**src/rtl/serial_addsub_nbit_pkg.sv**
```systemverilog
// serial_addsub_nbit_pkg: FSM state encodings and default width shared by the serial adder and its controller
package serial_addsub_nbit_pkg;
  localparam int DEF_WIDTH = 4;
  typedef enum logic [1:0] {ST_IDLE = 2'd0, ST_SHIFT = 2'd1, ST_DONE = 2'd2} state_t;
endpackage

```
**src/rtl/serial_addsub_nbit_if.sv**
```systemverilog
// serial_addsub_nbit_if: start/busy/done bus between controller and serial adder (ovf with SERIAL_ADDSUB_OVF_EN)
interface serial_addsub_nbit_if
  import serial_addsub_nbit_pkg::*;
#(parameter int WIDTH = DEF_WIDTH);
  logic start, sub, cout, busy, done;
  logic [WIDTH-1:0] a, b, sum;
`ifdef SERIAL_ADDSUB_OVF_EN
  logic ovf;
  modport master (output start, sub, a, b, input sum, cout, busy, done, ovf);
  modport slave (input start, sub, a, b, output sum, cout, busy, done, ovf);
`else
  modport master (output start, sub, a, b, input sum, cout, busy, done);
  modport slave (input start, sub, a, b, output sum, cout, busy, done);
`endif
endinterface

```
**src/rtl/serial_addsub_nbit_fa_cell.sv**
```systemverilog
// fa_cell: combinational 1-bit full adder reused once per clock by the serial datapath
module fa_cell (
  input  logic a_i,
  input  logic b_i,
  input  logic cin_i,
  output logic sum_o,
  output logic cout_o
);
  assign sum_o  = a_i ^ b_i ^ cin_i;
  assign cout_o = (a_i & b_i) | (cin_i & (a_i ^ b_i));
endmodule

```
**src/rtl/serial_addsub_nbit.sv**
```systemverilog
// serial_addsub_nbit: LSB-first bit-serial add/subtract, one bit per clock
// Optional signed overflow output enabled by SERIAL_ADDSUB_OVF_EN.
module serial_addsub_nbit
  import serial_addsub_nbit_pkg::*;
#(parameter int WIDTH = DEF_WIDTH) (
  input logic clk,
  input logic rst_n,
  serial_addsub_nbit_if.slave bus
);
  localparam int CNT_W = $clog2(WIDTH) + 1;
  state_t state_q, state_d;
  logic [WIDTH-1:0] opa_q, opa_d, opb_q, opb_d, res_q, res_d, sum_q, sum_d;
  logic [CNT_W-1:0] cnt_q, cnt_d;
  logic carry_q, carry_d, cout_q, cout_d, fa_s, fa_c, accept, last;
  fa_cell u_fa (.a_i(opa_q[0]), .b_i(opb_q[0]), .cin_i(carry_q), .sum_o(fa_s), .cout_o(fa_c));
  assign accept = (state_q != ST_SHIFT) && bus.start;
  assign last   = (state_q == ST_SHIFT) && (cnt_q == CNT_W'(WIDTH - 1));
  always_comb begin
    state_d = state_q;
    opa_d   = opa_q;
    opb_d   = opb_q;
    res_d   = res_q;
    sum_d   = sum_q;
    cnt_d   = cnt_q;
    carry_d = carry_q;
    cout_d  = cout_q;
    if (accept) begin
      opa_d   = bus.a;
      opb_d   = bus.sub ? ~bus.b : bus.b;
      carry_d = bus.sub;
      cnt_d   = '0;
      state_d = ST_SHIFT;
    end else if (state_q == ST_SHIFT) begin
      opa_d   = opa_q >> 1;
      opb_d   = opb_q >> 1;
      res_d   = {fa_s, res_q[WIDTH-1:1]};
      carry_d = fa_c;
      cnt_d   = cnt_q + CNT_W'(1);
      state_d = last ? ST_DONE : ST_SHIFT;
      sum_d   = last ? res_d : sum_q;
      cout_d  = last ? fa_c : cout_q;
    end else begin
      state_d = ST_IDLE;
    end
  end
  always_ff @(posedge clk or negedge rst_n) begin
    if (!rst_n) begin
      state_q <= ST_IDLE;
      opa_q   <= '0;
      opb_q   <= '0;
      res_q   <= '0;
      sum_q   <= '0;
      cnt_q   <= '0;
      carry_q <= 1'b0;
      cout_q  <= 1'b0;
    end else begin
      state_q <= state_d;
      opa_q   <= opa_d;
      opb_q   <= opb_d;
      res_q   <= res_d;
      sum_q   <= sum_d;
      cnt_q   <= cnt_d;
      carry_q <= carry_d;
      cout_q  <= cout_d;
    end
  end
  assign bus.sum  = sum_q;
  assign bus.cout = cout_q;
  assign bus.busy = (state_q == ST_SHIFT);
  assign bus.done = (state_q == ST_DONE);
`ifdef SERIAL_ADDSUB_OVF_EN
  // On the last bit carry_q is the carry into the MSB and fa_c the carry out of it.
  logic ovf_q;
  always_ff @(posedge clk or negedge rst_n) begin
    if (!rst_n) ovf_q <= 1'b0;
    else if (last) ovf_q <= carry_q ^ fa_c;
  end
  assign bus.ovf = ovf_q;
`endif
endmodule

```
**src/flat_wrapper.sv**
```systemverilog
// flat-port wrapper written by rule: the top's interface ports become plain ports
module serial_addsub_nbit_flat import serial_addsub_nbit_pkg::*;
#(parameter int WIDTH = DEF_WIDTH)
  (clk, rst_n, bus_start, bus_sub, bus_a, bus_b, bus_sum, bus_cout, bus_busy, bus_done);
  serial_addsub_nbit_if #(.WIDTH(WIDTH)) bus_i ();
  input logic clk;
  input logic rst_n;
  input wire logic [$bits(bus_i.start)-1:0] bus_start;
  input wire logic [$bits(bus_i.sub)-1:0] bus_sub;
  input wire logic [$bits(bus_i.a)-1:0] bus_a;
  input wire logic [$bits(bus_i.b)-1:0] bus_b;
  output wire logic [$bits(bus_i.sum)-1:0] bus_sum;
  output wire logic [$bits(bus_i.cout)-1:0] bus_cout;
  output wire logic [$bits(bus_i.busy)-1:0] bus_busy;
  output wire logic [$bits(bus_i.done)-1:0] bus_done;
  assign bus_i.start = bus_start;
  assign bus_i.sub = bus_sub;
  assign bus_i.a = bus_a;
  assign bus_i.b = bus_b;
  assign bus_sum = bus_i.sum;
  assign bus_cout = bus_i.cout;
  assign bus_busy = bus_i.busy;
  assign bus_done = bus_i.done;
  serial_addsub_nbit #(.WIDTH(WIDTH)) u_core (.clk(clk), .rst_n(rst_n), .bus(bus_i));
endmodule
```
**config.mk**
```make
export PLATFORM = asap7
export DESIGN_NAME = serial_addsub_nbit_flat
export DESIGN_NICKNAME = d
export VERILOG_FILES = /design/src/rtl/serial_addsub_nbit_pkg.sv /design/src/rtl/serial_addsub_nbit_if.sv /design/src/rtl/serial_addsub_nbit_fa_cell.sv /design/src/rtl/serial_addsub_nbit.sv /design/src/flat_wrapper.sv
export SDC_FILE = /design/constraint.sdc
export NUM_CORES = 1
export LEC_CHECK = 0
export CAP_MARGIN = 10
export CORE_MARGIN = 1
export CORE_UTILIZATION = 55
export CORNER = TC
export DETAILED_ROUTE_END_ITERATION = 7
export DONT_BUFFER_PORTS = 1
export MAX_ROUTING_LAYER = M5
export PLACE_DENSITY = 0.76
export SYNTH_ARGS = -nofsm -noshare
export SYNTH_HDL_FRONTEND = slang
export SYNTH_SLANG_ARGS = --single-unit
```
**constraint.sdc**
```tcl
# times in ps, capacitances in fF
create_clock -name clk -period 190 [get_ports clk]
set_input_delay 38 -clock clk [delete_from_list [all_inputs] [get_ports clk]]
set_output_delay 38 -clock clk [all_outputs]
set_load 1 [all_outputs]
```
==> flow_summary.toml, run 1 <==
[global_route]
grt_start_max_net_pins = 23
grt_use_total = 0.08776
grt_pass1_wl_um = 501
grt_overflow = 0
grt_pass1_vias = 1106

[detailed_routing]
drc = 0
vias = 1182
wl_m2_um = 113
drtAntennaViolNets = 0
via_per_inst = 5.910
m3RoutedLength_um = 171
finalWirelength_um = 320
wl_m4_um = 27
drtIter0Drc = 45
firstDrtPassIters = 4
wl_per_cell_um = 1.600

[critical_path]
crit_slowest_cell = "DFFASRHQNx1"
critPathCaptureType = "output pin"
crit_path_cell_trace = "BUFx3, INVx2, BUFx3, AND2x4"
crit_arrival_ps = 191
cpMostUsedCell = "BUFx3"
worstSetupPathType = "reg2out"
critPathBufInv = 3
critPathMaxStageDelay_ps = 73
required_ps = 152
cp-start-kind = "flip-flop"
path_max_fanout = 2
crit_family = "flip-flops"

[outcome]
violations = "negative setup slack"
status = "finished, violations left"

[pwr]
peakVddDrop_mv = 16.94
leakagePower_nw = 17.20
cellPowerDensity_nw_per_um2 = 34990

[clock_tree]
clk_latency_ps = 50
clock_sinks = 22
cts_tree = "built"
htreeDepth = 1
clock_path_buffers = 2
cts_buffers = 3
root_buffer = "BUFx2"
path_clk_slew_ps = 42

[sta]
finalCriticalPeriod_ps = 229.4
slew_headroom = 0.7138
min_period_over_period = 1.207
finalHoldViolations = 0
drv_slew = 0
max_freq_mhz = 4360
fin_tns_setup_ps = -345.7
skew_ps = 5.608
rsz0062_at_grt = "yes"
worst_pin_slew_ps = 91.59
setup_viol = 19
fin_ws_ps = -39.35

[cells_and_area]
final_nets = 174
fillers = 133
drive_above_1_share = 0.4000
mostFrequentLayoutCells = "22 x DFFASRHQNx1, 22 x TIEHIx1, 17 x INVx1, 13 x BUFx3, 11 x BUFx2"
antennaDiodeCount = 0
layout.cells.non_filler = 200
area_growth_pct = 32.19

[synth]
syn_area_um2 = 17.35
syn_area_per_cell_um2 = 0.1563
synthDistinctLibCells = 27
synth_area_leader_cell = "DFFASRHQNx1"
synth-seq-cells = 22
synth_area_leaders = "DFFASRHQNx1 48%, AOI21x1 5.4%, INVx1 4.5%, AO31x2 4.0%, XNOR2x2 3.7%"
synth_cells = 111
synth_top_area_frac = 0.4807
ys_warn_count = 1
yosysSeqAreaShare = 0.4807

[floorplanning]
dieHeight_um = 7.616
io_pins = 19
die_x_um = 7.616
start_util = 0.5777
num_rows = 20
core_area_um2 = 30.03
die_area_um2 = 58.00

[place]
dp_cells = 177
io_buffers = 0
dpl.hpwl_um = 211.5
gp_congestion = 0.5708

[min_path]
worst_hold_path_type = "in2reg"

[flow_run]
maxCapViolCount = 0
==> cell type report <==
cell class	instances	area (um^2)	share of cell area
Clock inverter	1	0.07290	0.003179
Clock buffer	3	0.2187	0.009536
Timing Repair Buffer	31	3.645	0.1589
Sequential cell	22	8.340	0.3636
Tap cell	40	1.166	0.05086
Inverter	21	0.9769	0.04259
Tie cell	22	0.9623	0.04196
Multi-Input combinational cell	60	7.552	0.3293
==> cell usage after synthesis, drive strengths merged <==
cell type	number
BUF	7
NAND2	5
DFFASRHQN	22
AO221	3
XNOR2	4
OAI22	2
OA211	3
AO22	2
AO31	3
AND3	5
AO21	1
OA31	2
NOR2	4
AO32	1
AND2	3
OR2	1
TIEHI	1
AND5	5
FA	1
AOI22	1
OR5	1
INV	21
OA21	5
AOI21	8
==> layer usage <==
layer | vias to the layer above | global-route usage | share of wire
M5 | 0 | 0.02237 | 0.022
M3 | 65 | 0.1397 | 0.53
M7 | - | - | 0
M6 | 0 | - | 0
M4 | 10 | 0.02191 | 0.084
M1 | 452 | - | -
M2 | 655 | 0.1453 | 0.35
==> logic make-up after synthesis <==
group / synth area share
other cells: 0.002521
buf+inv: 0.09076
xor+xnor: 0.03697
fa+ha+maj: 0.01176
flops: 0.4807
compound gates: 0.2462
simple gates: 0.1311
==> report_power, final <==
group	switching [W]	internal (W)
clock	0.0000447	0.0000187
combinational	0.000207	0.000258
sequential	0.0000452	0.000229
total	0.000297	0.000506
==> path summary, 6_finish.rpt <==
check | cells after the start | to | slack (ps) | from
min in group asynchronous | 2 | u_core.cnt_q[0] | 8 | rst_n
max in group asynchronous | 2 | u_core.res_q[1] | 155 | rst_n
max | 4 | bus_done | -39 | u_core.state_q[1]
max reg2reg | 5 | u_core.bus.sum[1] | -30 | u_core.state_q[1]
min | 2 | u_core.opa_q[2] | 2 | bus_start
min reg2reg | 1 | u_core.opb_q[0] | 53 | u_core.opb_q[1]
==> worst register-to-register path, stage delays in order, from the launching register on <==
cell and delay, ps:
DFFASRHQNx1 71, BUFx3 23, INVx2 7, BUFx3 16
OR5x2 65, AOI21x1 18
==> stage by stage <==
| stage | utilization | hold slack [ps] | area, um^2 | setup slack, ps | power, W |
|---|---|---|---|---|---|
| 2_1_floorplan | - | 16.84 | 18.27 | -1.448 | 0.0005744 |
| 3_3_place_gp | 0.6694 | 17.19 | 20.11 | -8.046 | 0.0006390 |
| 3_5_place_dp | 0.6694 | 17.19 | 20.11 | -10.67 | 0.0006462 |
| 4_1_cts | 0.7248 | 1.628 | 21.77 | -37.55 | 0.0007630 |
| 5_1_grt | 0.7636 | 0.7726 | 22.93 | -45.48 | 0.0008310 |
| 6_report | 0.7636 | 1.978 | 22.93 | -39.35 | 0.0008025 |
==> timing repair <==
| action | in CTS | in global routing |
|---|---|---|
| setup endpoints to repair | 13 | 22 |
| gates resized for setup | 14 | 16 |
| cloned | 0 | 2 |
| endpoints found under the hold margin | 28 | 3 |
| setup buffers | 4 | 9 |
| hold buffers | 4 | 4 |
| pin swaps | 5 | 10 |
==> sequential cells by signal (all words and copies together) (netlist names) <==
signal / cells
u_core.cnt_q: 3
u_core.opa_q: 4
u_core.bus.sum: 4
u_core.res_q: 3
u_core.carry_q: 1
u_core.bus.cout: 1
u_core.state_q: 2
u_core.opb_q: 4
No activity file was read; power rests on OpenSTA's default activity.
==> inputs of run 2 (changes only) <==
--- a/config.mk
+++ b/config.mk
@@ -13,6 +13,8 @@
 export DONT_BUFFER_PORTS = 1
 export MAX_ROUTING_LAYER = M5
 export PLACE_DENSITY = 0.76
+export RECOVER_POWER = 25
 export SYNTH_ARGS = -nofsm -noshare
 export SYNTH_HDL_FRONTEND = slang
 export SYNTH_SLANG_ARGS = --single-unit
+export TNS_END_PERCENT = 5
==> flow_summary.toml, run 2 (synthesis results as in run 1) <==
[outcome]
status = "finished, violations left"
violations = "negative setup slack"

[detailed_routing]
dr.max_layer_used = "M5"
wl_per_cell_um = 1.528
firstDrtPassIters = 4
via_per_inst = 5.873
m3RoutedLength_um = 163
drc = 0
vias = 1157
wl_m2_um = 101
wl_m4_um = 29
drtAntennaViolNets = 0
finalWirelength_um = 301
drtIter0Drc = 76

[cells_and_area]
mostFrequentLayoutCells = "22 x DFFASRHQNx1, 22 x TIEHIx1, 17 x INVx1, 11 x BUFx2, 11 x BUFx3"
final_nets = 171
area_growth_pct = 30.00
antennaDiodeCount = 0
ff_latch_area_um2 = 8.340
multi_input_area_um2 = 7.611
utilization = 0.7510
fillers = 140
drive_above_1_share = 0.3885
final_area_um2 = 22.56

[global_route]
grt_overflow = 0
grt_pass1_vias = 1114
grt_start_max_net_pins = 23
grt_pass1_wl_um = 506
grt_use_total = 0.08760

[sta]
drv_slew = 0
skew_ps = 5.894
min_period_over_period = 1.205
hold_ws_ps = 2.304
rsz0062_at_grt = "yes"
slew_headroom = 0.7130
setup_viol = 21
finalHoldViolations = 0
finalCriticalPeriod_ps = 228.9
max_freq_mhz = 4370
worst_pin_slew_ps = 91.83
fin_ws_ps = -38.86

[min_path]
worst_hold_path_type = "in2reg"
hold_depth = 2

[critical_path]
critPathCaptureType = "output pin"
path_max_fanout = 2
required_ps = 152
worst-r2r-setup-slack_ps = -30
worstSetupPathType = "reg2out"
reg2reg_depth = 5
crit_arrival_ps = 191
cp-start-kind = "flip-flop"

[floorplanning]
num_rows = 20
die_x_um = 7.616
core_area_um2 = 30.03
die_area_um2 = 58.00
io_pins = 19
dieHeight_um = 7.616
start_util = 0.5777

[place]
io_buffers = 0
placed_cell_area_um2 = 20.11
gp_congestion = 0.5708
dpl.hpwl_um = 211.5

[pwr]
cellPowerDensity_nw_per_um2 = 34900
leakagePower_nw = 16.19
peakVddDrop_mv = 16.61

[clock_tree]
cts_buffers = 3
root_buffer = "BUFx2"
clock_sinks = 22
cts_tree = "built"
clock_path_buffers = 2
clk_latency_ps = 50
htreeDepth = 1
path_clk_slew_ps = 41

[flow_run]
maxCapViolCount = 0
-- run 2: changes by cell type in the layout (fill, tap and decap cells not counted) --
cell	delta
AND3x1	-1
AND3x4	+1
BUFx12f	-1
BUFx3	-2
NAND2x1	+1
NAND2x2	-1
-- run 2: area by class of cell --
class,count,area share
tap,40,0.05171
timing repair buffer,28,0.1422
multi-input combinational,60,0.3374
clock inverter,1,0.003232
sequential,22,0.3697
clock buffer,3,0.009696
tie,22,0.04266
inverter,21,0.04331
-- run 2: worst max-delay path, stage by stage (launching register included) --
cell and delay [ps]:
DFFASRHQNx1 73, BUFx3 26, INVx2 8, BUFx3 17, AND2x4 18
-- run 2: path summary, 6_finish.rpt --
kind	startpoint	to
max reg2reg	u_core.state_q[1]	u_core.bus.sum[1]
max	u_core.state_q[1]	bus_done
min	bus_start	u_core.opa_q[2]
min reg2reg	u_core.opb_q[2]	u_core.opb_q[1]
max in group asynchronous	rst_n	u_core.res_q[3]
min in group asynchronous	rst_n	u_core.opa_q[3]
-- run 2: through the flow --
step / instances / total power [W] / TNS, ps / setup WS [ps]
6_report: 197 / 0.0007872 / -395.2 / -38.86
4_1_cts: 189 / 0.0007409 / -200.7 / -37.55
5_1_grt: 197 / 0.0008160 / -513.0 / -46.26
3_3_place_gp: 177 / 0.0006390 / -11.37 / -8.046
3_5_place_dp: 177 / 0.0006462 / -22.22 / -10.67
2_1_floorplan: 132 / 0.0005744 / -1.448 / -1.448
-- run 2: routing by layer --
| metal | up-vias | global-route usage |
|---|---|---|
| M1 | 446 | - |
| M2 | 641 | 0.1440 |
| M3 | 60 | 0.1413 |
| M4 | 10 | 0.02261 |
| M5 | 0 | 0.02020 |
| M6 | 0 | - |
| M7 | - | - |
-- run 2: power by group --
part	internal, W	leakage, nW	switching, W
Sequential	0.000229	3.86	0.0000453
Combinational	0.000251	12.0	0.000199
Clock	0.0000186	0.281	0.0000437
Total	0.000499	16.2	0.000288
-- run 2: what timing repair did --
| item | 4_1_cts | 5_1_grt |
|---|---|---|
| setup buffers | 4 | 4 |
| cloned | 0 | 0 |
| hold endpoints to repair | 28 | 3 |
| pin swaps | 2 | 5 |
| hold buffers | 4 | 4 |
| endpoints found under the setup margin | 13 | 22 |
| gates resized for setup | 8 | 10 |
==> inputs of run 3 (changes only) <==
--- a/config.mk
+++ b/config.mk
@@ -5,16 +5,20 @@
 export SDC_FILE = /design/constraint.sdc
 export NUM_CORES = 1
 export LEC_CHECK = 0
+export ABC_AREA = 0
 export CAP_MARGIN = 10
 export CORE_MARGIN = 1
-export CORE_UTILIZATION = 55
+export CORE_UTILIZATION = 58
 export CORNER = TC
+export CTS_BUF_LIST = BUFx4_ASAP7_75t_R
 export DETAILED_ROUTE_END_ITERATION = 7
 export DONT_BUFFER_PORTS = 1
 export MAX_ROUTING_LAYER = M5
-export PLACE_DENSITY = 0.76
+export PLACE_DENSITY = 0.79
 export RECOVER_POWER = 25
 export SYNTH_ARGS = -nofsm -noshare
 export SYNTH_HDL_FRONTEND = slang
+export SYNTH_HIERARCHICAL = 1
+export SYNTH_MINIMUM_KEEP_SIZE = 0
 export SYNTH_SLANG_ARGS = --single-unit
 export TNS_END_PERCENT = 5
==> flow_summary.toml, run 3 <==
[detailed_routing]
vias = 1068
drc = 0
finalWirelength_um = 272
wl_m4_um = 23
wl_per_cell_um = 1.417
via_per_inst = 5.563
wl_m2_um = 87
drtAntennaViolNets = 0
m3RoutedLength_um = 148
drtIter0Drc = 25
firstDrtPassIters = 2

[cells_and_area]
utilization = 0.7618
final_nets = 168
final_area_um2 = 20.47
antennaDiodeCount = 0
mostFrequentLayoutCells = "22 x DFFASRHQNx1, 22 x TIEHIx1, 16 x BUFx3, 16 x INVx1"
drive_above_1_share = 0.3896
area_growth_pct = 26.71

[sta]
max_freq_mhz = 4465
fin_tns_setup_ps = -354.2
slew_headroom = 0.7039
finalHoldViolations = 0
worst_pin_slew_ps = 94.74
fin_ws_ps = -33.95
skew_ps = 3.083
drv_slew = 0
setup_viol = 18
finalCriticalPeriod_ps = 224.0
min_period_over_period = 1.179
rsz0062_at_grt = "yes"
hold_ws_ps = 0.7439

[floorplanning]
io_pins = 19
die_area_um2 = 52.95
core_area_um2 = 26.87
start_util = 0.6012
num_rows = 19
die_x_um = 7.277
dieHeight_um = 7.277

[min_path]
hold_depth = 1
worst_hold_path_type = "in2reg"
hold_path.startpoint = "bus_start"
min_to = "u_core/opb_q[3]"

[synth]
synthDistinctLibCells = 20
synth.most_common_cell = "DFFASRHQNx1"
synthXorXnorAreaFrac = 0.04964
ys_warn_count = 34
synthAdderAreaFrac = 0.01264
synth_flop_cell = "DFFASRHQNx1"
synth_cells = 110
async_reset_ff_frac = 1.000
syn_area_per_cell_um2 = 0.1469
synth_area_leaders = "DFFASRHQNx1 52%, OA211x2 5.8%, AOI21x1 5.1%, XNOR2x2 5.0%, AO21x1 4.9%"
yosys.area_share.simple = 0.1435
synth_top_area_frac = 0.5162
synth_common_cells = "22 x DFFASRHQNx1, 17 x INVx1, 9 x AO21x1, 9 x NAND2x1"
yosysSeqAreaShare = 0.5162
syn_area_um2 = 16.16
synth_comb_area_leader = "compound AO/OA/AOI/OAI gates"
synth-seq-cells = 22
synth_area_leader_cell = "DFFASRHQNx1"
synth-compound-area-share = 0.1904

[global_route]
grt_overflow = 0
grt_use_total = 0.09052
grt_pass1_wl_um = 454
grt_start_max_net_pins = 23
grt_pass1_vias = 1048

[pwr]
peakVddDrop_mv = 18.63
total_power_w = 0.0007187
leakagePower_nw = 13.83
cellPowerDensity_nw_per_um2 = 35110

[critical_path]
critPathCaptureType = "flip-flop"
worst-r2r-setup-slack_ps = -34
worstSetupPathType = "reg2reg"
critPathBufInv = 2
r2r_start = "u_core/state_q[1]"
crit_path_cell_trace = "BUFx3, INVx2, OR5x2, AND2x2, AOI21x1"
reg2reg_depth = 5
required_ps = 228
critPathMaxStageDelay_ps = 71
path_max_fanout = 7
rr_endpoint = "u_core/bus.sum[0]"
cp-start-kind = "flip-flop"
crit_arrival_ps = 262
crit_slowest_cell = "DFFASRHQNx1"
cp_num_cells = 5
crit_family = "simple AND/OR/NAND/NOR gates"

[place]
io_buffers = 0
dpl.hpwl_um = 203.3
gp_congestion = 0.5130
placed_cell_area_um2 = 19.00

[clock_tree]
htreeDepth = 1
cts_tree = "built"
path_clk_slew_ps = 24
root_buffer = "BUFx4"
clock_sinks = 22
clk_latency_ps = 53
clock_path_buffers = 2
cts_buffers = 3

[outcome]
status = "finished, violations left"
violations = "negative setup slack"

[flow_run]
maxCapViolCount = 0
[run 3: cells by family (layout without fill, tap and decap cells)]
kind of cell	after synthesis	after routing
AOI/OAI and AO/OA	29	29
and+or+nand+nor	26	26
buffers and inverters	26	49
DFF	22	22
xor gates and xnor gates	5	5
adders and majority gates	1	1
other	1	22
[run 3: layout make-up]
cell class,instances,area (um^2)
clock buffers,3,0.3062
clock inverters,1,0.05832
fillers,121,6.401
inverters,22,1.094
multi-input cells,61,6.474
flip-flops and latches,22,8.340
well taps,38,1.108
tie cells,22,0.9623
repair buffers,23,2.129
[run 3: repair_timing]
action,CTS,global route
setup buffers,7,0
hold buffers,4,0
endpoints found under the setup margin,19,20
gates resized for setup,5,1
hold endpoints to repair,24,0
pin swaps,7,2
[run 3: routing by layer]
metal / share of wire / GRT usage / vias up
M2: 0.32 / 0.1406 / 577
M6: 0 / - / 0
M4: 0.085 / 0.01787 / 15
M3: 0.54 / 0.1523 / 65
M1: - / - / 411
M5: 0.044 / 0.02658 / 0
M7: 0 / - / -
[run 3: worst max-delay path by stage]
stage,to,start
floorplan,u_core/bus.sum[1],u_core/state_q[1]
global placement,u_core/bus.sum[2],u_core/state_q[1]
detailed placement,u_core/bus.sum[1],u_core/state_q[1]
CTS,bus_done,u_core/state_q[0]
global route,u_core/bus.sum[0],u_core/state_q[1]
finish,u_core/bus.sum[0],u_core/state_q[1]
[run 3: stage by stage]
step | worst slack (ps) | std cells
after global routing | -39.61 | 192
final | -33.95 | 192
after global placement | -23.71 | 177
after floorplan | -18.97 | 131
after CTS | -31.87 | 192
after detailed placement | -29.26 | 177
[run 3: report_power, final]
part | switching [W] | total [W] | internal (W)
registers | 0.0000391 | 0.000263 | 0.000224
logic | 0.000176 | 0.000384 | 0.000208
clock network | 0.0000412 | 0.0000714 | 0.0000301
